`config.mk`:
```
export PLATFORM = asap7
export DESIGN_NAME = rsg_sequencer
export DESIGN_NICKNAME = d
export VERILOG_FILES = /design/src/rtl/rsg_pkg.sv /design/src/rtl/rsg_dwell_counter.sv /design/src/rtl/rsg_sequencer.sv
export SDC_FILE = /design/constraint.sdc
export NUM_CORES = 1
export LEC_CHECK = 0
export ABC_CLOCK_PERIOD_IN_PS = 203
export BUFFER_PORTS_ARGS = -buffer_cell BUFx2_ASAP7_75t_R
export CORE_ASPECT_RATIO = 1.2
export CORE_UTILIZATION = 27
export CORNER = BC
export CTS_CLUSTER_DIAMETER = 30
export DETAILED_ROUTE_END_ITERATION = 16
export PLACE_DENSITY_LB_ADDON = 0.05
export SLEW_MARGIN = 5
export SYNTH_ARGS = -nofsm -noshare
export SYNTH_HDL_FRONTEND = slang
export SYNTH_SLANG_ARGS = --single-unit
```
`constraint.sdc`:
```
# times in ps, capacitances in fF
create_clock -name clk -period 203 [get_ports clk]
set_input_delay 40.6 -clock clk [delete_from_list [all_inputs] [get_ports clk]]
set_output_delay 40.6 -clock clk [all_outputs]
set_load 2 [all_outputs]
```
`src/rtl/rsg_pkg.sv`:
```
// Shared phase encoding for the ready/set/going sequencer and its downstream
// phase decoder.
package rsg_pkg;

  localparam int PH_READY_BIT = 0;
  localparam int PH_SET_BIT   = 1;
  localparam int PH_GOING_BIT = 2;

  typedef enum logic [2:0] {
    PH_IDLE  = 3'b000,
    PH_READY = 3'b001,
    PH_SET   = 3'b010,
    PH_GOING = 3'b100
  } phase_t;

endpackage : rsg_pkg

```
`src/rtl/rsg_dwell_counter.sv`:
```
// Loadable down-counter that measures phase dwell time; saturates at zero.
module dwell_counter #(
  parameter int CNT_W = 8
) (
  input  logic             clk,
  input  logic             rst_n,
  input  logic             load,
  input  logic [CNT_W-1:0] load_val,
  input  logic             en,
  output logic             zero
);

  logic [CNT_W-1:0] cnt_d, cnt_q;

  // NOTE: a default assignment first keeps every path assigned, so no latch is inferred.
  always_comb begin
    cnt_d = cnt_q;
    if (load) begin
      cnt_d = load_val;
    end else if (en && (cnt_q != '0)) begin
      cnt_d = cnt_q - 1'b1;
    end
  end

  // NOTE: sequential state uses non-blocking assignments so every flop samples pre-edge values.
  always_ff @(posedge clk or negedge rst_n) begin
    if (!rst_n) cnt_q <= '0;
    else        cnt_q <= cnt_d;
  end

  assign zero = (cnt_q == '0);

endmodule : dwell_counter

```
`src/rtl/rsg_sequencer.sv`:
```
// Timed IDLE -> READY -> SET -> GOING -> IDLE phase sequencer with hold/stop
// and registered one-cycle done/aborted pulses.
module rsg_sequencer
  import rsg_pkg::*;
#(
  parameter int READY_CYCLES = 4,
  parameter int SET_CYCLES   = 4,
  parameter int GOING_CYCLES = 8,
  parameter int CNT_W        = 8
) (
  input  logic       clk,
  input  logic       rst_n,
  input  logic       start,
  input  logic       stop,
  input  logic       hold,
  output logic [2:0] current_state,
  output logic       busy,
  output logic       done,
  output logic       aborted
);

  if (READY_CYCLES < 1 || READY_CYCLES >= 2**CNT_W) begin : g_bad_ready
    $error("READY_CYCLES out of range");
  end
  if (SET_CYCLES < 1 || SET_CYCLES >= 2**CNT_W) begin : g_bad_set
    $error("SET_CYCLES out of range");
  end
  if (GOING_CYCLES < 0 || GOING_CYCLES >= 2**CNT_W) begin : g_bad_going
    $error("GOING_CYCLES out of range");
  end

  // Counter reload values: the phase advances on the edge after the counter reads zero.
  localparam logic [CNT_W-1:0] READY_LD = CNT_W'(READY_CYCLES - 1);
  localparam logic [CNT_W-1:0] SET_LD   = CNT_W'(SET_CYCLES - 1);
  localparam logic [CNT_W-1:0] GOING_LD = (GOING_CYCLES == 0) ? '0 : CNT_W'(GOING_CYCLES - 1);

  phase_t           phase_d, phase_q;
  logic             busy_d, busy_q;
  logic             done_d, done_q;
  logic             aborted_d, aborted_q;
  logic             cnt_load, cnt_en, cnt_zero;
  logic [CNT_W-1:0] cnt_ld_val;

  dwell_counter #(.CNT_W(CNT_W)) u_dwell (
    .clk      (clk),
    .rst_n    (rst_n),
    .load     (cnt_load),
    .load_val (cnt_ld_val),
    .en       (cnt_en),
    .zero     (cnt_zero)
  );

  always_comb begin
    phase_d    = phase_q;
    done_d     = 1'b0;
    aborted_d  = 1'b0;
    cnt_load   = 1'b0;
    cnt_ld_val = '0;
    cnt_en     = 1'b0;

    if (phase_q == PH_IDLE) begin
      if (start && !stop) begin
        phase_d    = PH_READY;
        cnt_load   = 1'b1;
        cnt_ld_val = READY_LD;
      end
    end else if (stop) begin
      phase_d   = PH_IDLE;
      aborted_d = 1'b1;
    end else if (!hold) begin
      case (phase_q)
        PH_READY: begin
          if (cnt_zero) begin
            phase_d    = PH_SET;
            cnt_load   = 1'b1;
            cnt_ld_val = SET_LD;
          end else begin
            cnt_en = 1'b1;
          end
        end
        PH_SET: begin
          if (cnt_zero) begin
            phase_d    = PH_GOING;
            cnt_load   = 1'b1;
            cnt_ld_val = GOING_LD;
          end else begin
            cnt_en = 1'b1;
          end
        end
        PH_GOING: begin
          // A zero GOING dwell means run until stopped.
          if (GOING_CYCLES != 0) begin
            if (cnt_zero) begin
              phase_d = PH_IDLE;
              done_d  = 1'b1;
            end else begin
              cnt_en = 1'b1;
            end
          end
        end
        default: phase_d = PH_IDLE;
      endcase
    end

    busy_d = (phase_d != PH_IDLE);
  end

  always_ff @(posedge clk or negedge rst_n) begin
    if (!rst_n) begin
      phase_q   <= PH_IDLE;
      busy_q    <= 1'b0;
      done_q    <= 1'b0;
      aborted_q <= 1'b0;
    end else begin
      phase_q   <= phase_d;
      busy_q    <= busy_d;
      done_q    <= done_d;
      aborted_q <= aborted_d;
    end
  end

  assign current_state = phase_q;
  assign busy          = busy_q;
  assign done          = done_q;
  assign aborted       = aborted_q;

endmodule : rsg_sequencer

```
* Word level (Yosys, flattened, before mapping) *
Index checks and enable logic that the tools add are counted.

storage, ports and cells
  register bits = 14
  bits in latches = 0
  RAM bits = 0
  memory bits (read-only) = 0
  input port bits = 5
  output and inout port bits = 6
  logic and storage cells = 53
  memories = 0

cells by class
  add/sub/neg operators = 1
  $mul = 0
  div/mod/pow operators = 0
  $lt $le $gt $ge = 0
  equal/unequal tests = 3
  shifts and indexed selects = 0
  muxes and demuxes = 34
  bitwise gates (word level) = 0
  reductions and logical operators = 10

operator list
  operator             number
  $mux 3               10
  $mux 8               3
  $mux 1               17
  $pmux 3 s3           1
  $logic_not 8->1      1
  $reduce_bool 8->1    1
  $sub 8x1->8 const B  1
  $pmux 3 s2           1
  $mux 2               2
  $eq 3x1->1 const B   1
  $eq 3x2->1 const B   1
  $eq 3x3->1 const B   1
  $logic_not 3->1      1
  $reduce_bool 3->1    1
  $reduce_or 3->1      1
  $logic_and 1x1->1    2
  $reduce_bool 2->1    1
  $reduce_or 2->1      1
  $logic_not 1->1      1

* Logic depth before layout (Yosys ltp) *
  word-level depth = 9
  depth in mapped cells = 7
  depth with buffers taken out = 5

* Modules after synthesis *
A second synthesis with hierarchy kept.

second synthesis, totals
  cells, all modules = 106
  area, all modules = 14.201 µm²

by module, submodules not included
  module         times used  cells each  area each (µm²)
  dwell_counter  1           59          8.063
  rsg_sequencer  1           47          6.138

* Worst setup path before layout *
Ideal clock, no wire load.

  path kind = register to register
  start point = reg phase_q[1], in the netlist current_state[1]
  end point = reg u_dwell.cnt_q[6]
  library setup time = 14.7 ps
  arrival time = 170.3 ps
  data required time = 188.3 ps
  path slack = 18.0 ps
  cell stages (with the launch flop) = 8
  buffers on the path = 2
  period minus slack after synthesis = 185.0 ps
  path through = DFFASRHQNx1 -> BUFx6f -> XOR2x1 -> OA211x2 -> BUFx6f -> AND5x1 -> XNOR2x2 -> AND2x2

between the ends
  longest elaborated chain between the ends = 8
  elaborated cells between the ends (all ways) = 17

ends and longest elaborated chain
  element                                   RTL line                 source
  from (decl)                               rsg_sequencer.sv:37      phase_t phase_d, phase_q;
  from (signal assigned)                    rsg_sequencer.sv:115     phase_q <= phase_d;
  $eq 3x3->1, or another cell as far along  rsg_sequencer.sv:71      case (phase_q)
  $reduce_or 3->1 (no source line)          --
  $mux 1                                    --
  $mux 1                                    rsg_sequencer.sv:70      end else if (!hold) begin
  $mux 1                                    rsg_sequencer.sv:67      end else if (stop) begin
  $mux 1                                    rsg_sequencer.sv:61      if (phase_q == PH_IDLE) begin
  $logic_and 1x1->1                         rsg_dwell_counter.sv:20  end else if (en && (cnt_q != '0)) begin
  $reduce_bool 2->1 (no source line)        --
  to (signal assigned)                      rsg_dwell_counter.sv:28  else cnt_q <= cnt_d;
  to (decl)                                 rsg_dwell_counter.sv:13  logic [CNT_W-1:0] cnt_d, cnt_q;

Several ways; a longest one is shown, not always the timed one.
A chain may end at the register's enable or synchronous reset.

* Worst setup path in the final report *
  start point = reg phase_q[1], in the netlist current_state[1]
  end point = reg u_dwell.cnt_q[2]

The elaborated chain is that of the path after synthesis.

==> results.py <==
metrics = {
    "routing": {
        "wl_m4_um": 16,
        "vias": 866,
        "wl_um": 230,
        "drt-initial-drc-count": 30,
        "firstDrtPassIters": 2,
        "drc": 0,
        "antenna_left": 0,
        "wl_m3_um": 114,
        "wl_m2_um": 92,
        "vias_per_cell": 5.248,
        "wl_per_cell_um": 1.394,
    },
    "die": {
        "dieArea_um2": 77.04,
        "start_util_pct": 27.83,
        "core_um2": 44.48,
        "rows": 27,
        "die_h_um": 9.417,
        "io_pins": 11,
        "die_x_um": 8.181,
    },
    "logic_synthesis": {
        "yosysWarnings": 1,
        "synthArstFlopShare_pct": 100.0,
        "synth_area_leaders": "DFFASRHQNx1, XNOR2x2, AND2x2, BUFx6f, AND5x1",
        "synth_common_cells": "DFFASRHQNx1, AND2x2, INVx1",
        "synth_seq_cells": 14,
        "seq_area_frac_synth_pct": 42.87,
        "synth.distinct_cells": 23,
        "synthCells": 84,
        "synth_top_cell_area_share_pct": 42.87,
        "syn_avg_cell_area_um2": 0.1474,
        "synth_flop_cell": "DFFASRHQNx1",
        "yosys.cell_count.top_type": "DFFASRHQNx1",
        "synth_area_um2": 12.38,
        "yosysTopAreaCell": "DFFASRHQNx1",
    },
    "sta": {
        "fmax_mhz": 5088,
        "hold_viol_final": 0,
        "post-route-period-util_pct": 96.82,
        "slew_violations": 0,
        "rsz0062_at_grt": "no",
        "worstMarginPinSlew_ps": 54.52,
        "totalNegativeSetupSlack_ps": 0,
        "fin_ws_ps": 6.462,
        "skew_ps": 1.852,
        "maxSlewHeadroom_pct": 82.96,
        "period_minus_slack_ps": 196.5,
        "setup_viol": 0,
    },
    "clock_tree": {
        "cts_root_buf": "BUFx2",
        "cts_tree": "done",
        "cts.repair.resized": 0,
        "clock_latency_ps": 31,
        "cts.clk_slew.worst_paths_ps": 18,
        "cts.hold.buffers_added": 0,
        "cts_setup_buffers": 0,
        "clkSinkCount": 14,
        "cts_made_buffers": 3,
        "cts-htree-levels": 1,
        "cts_buffer_depth": 2,
    },
    "global_route": {
        "grt_pass1_wl_um": 373,
        "grt_use_total_pct": 3.951,
        "globalRouteOverflowTotal": 0,
        "grt_pass1_vias": 786,
        "grt_max_degree": 15,
    },
    "placement": {
        "gp_congestion": 0.4856,
        "dp_hpwl_um": 179.9,
        "port_buffers": 10,
        "pre_cts_slack_ps": 10.56,
    },
    "layout": {
        "area_growth_pct": 23.80,
        "nNetsFinal": 118,
        "drive_above_1_share_pct": 40.54,
        "fin_util_pct": 34.45,
        "antenna_cells": 0,
    },
    "critical_path": {
        "critPathArrivalTime_ps": 224,
        "worstSetupPathType": "reg2reg",
        "critPathMaxFanout": 7,
        "worstPathRequired_ps": 230,
        "start_kind": "flip-flop",
        "cp-end-kind": "flip-flop",
    },
    "min_path": {
        "min_path_type": "in2async",
    },
    "job": {
        "drv_cap": 0,
    },
    "pwr": {
        "power_leakage_nw": 8.016,
        "peakVddDrop_uv": 1650,
        "power_density_nw_per_um2": 13400,
    },
    "outcome": {
        "outcome": "completed",
    },
}
cell families (layout without fill, tap and decap cells):
family                 Yosys count  count (layout)  synth area share, %
buffers and inverters           16              30                10.01
AO/OA/AOI/OAI                   15              15                12.72
other                            1              14               0.3534
flip-flops                      14              14                42.87
XOR/XNOR                         7               7                9.187
AND/OR/NAND/NOR                 31              31                24.85
metal layers:
layer / vias up / global-route usage (%) / share of wire, %
M7: - / 0 / 0
M2: 483 / 8.719 / 40
M6: 0 / 0 / 0
M4: 9 / 1.294 / 7.0
M3: 45 / 7.670 / 50
M5: 0 / 1.639 / 2.6
M1: 329 / - / -
area by class of cell:
type	count	area, µm²
fill	217	29.16
timing repair buffer	17	1.341
multi-input combinational	53	5.788
tap	54	1.575
inverter	10	0.4811
sequential	14	5.307
tie	14	0.6124
clock buffer	3	0.2187
critical path: stages, from the launching register on:
cell and delay [ps]:
DFFASRHQNx1 64, XOR2x1 26, OA211x2 33, OA211x2 32, AO21x1 15, AO32x1 21
sequential cells by signal, indices dropped and copies added, names as in the netlist:
register       count
busy               1
current_state      3
aborted            1
u_dwell.cnt_q      8
done               1
worst paths after layout:
path                       slack, ps                            to                    startpoint  cells past startpoint
max in group asynchronous        181    current_state[1]$_DFF_PN0_                         rst_n                      1
max reg2reg                        6  u_dwell.cnt_q[2]$_DFFE_PN0P_    current_state[1]$_DFF_PN0_                      5
min                               12  u_dwell.cnt_q[1]$_DFFE_PN0P_                         rst_n                      1
min reg2reg                       45  u_dwell.cnt_q[7]$_DFFE_PN0P_  u_dwell.cnt_q[7]$_DFFE_PN0P_                      2
max                                6  u_dwell.cnt_q[2]$_DFFE_PN0P_    current_state[1]$_DFF_PN0_                      5
min in group clk                  24             aborted$_DFF_PN0_                          stop                      2
placed cells by master, fill, tap and decap left out, types with 3 or more instances in the layout:
cell,instances
DFFASRHQNx1,14
TIEHIx1,14
BUFx2,13
INVx1,7
AND2x2,7
BUFx3,7
NAND2x1,5
AO21x1,5
AND5x1,5
AND4x2,4
AND3x1,4
XNOR2x2,4
INVx2,3
OA211x2,3
AOI21x1,3
power breakdown:
part           switching [mW]  internal (mW)  total [mW]
logic                  0.0310         0.0304      0.0614
registers             0.00969         0.0813      0.0910
clock network          0.0328         0.0201      0.0530
total                  0.0735          0.132       0.205
stage by stage:
stage	power [mW]	area (µm²)	instances	hold slack, ps
4_1_cts	0.2072	15.32	165	12.30
6_report	0.2053	15.32	165	12.22
3_5_place_dp	0.1545	15.10	162	45.37
5_1_grt	0.2132	15.32	165	11.55
3_3_place_gp	0.1545	15.10	162	45.55
2_1_floorplan	0.1445	12.95	97	23.70
Power figures use the tool's default switching activity.
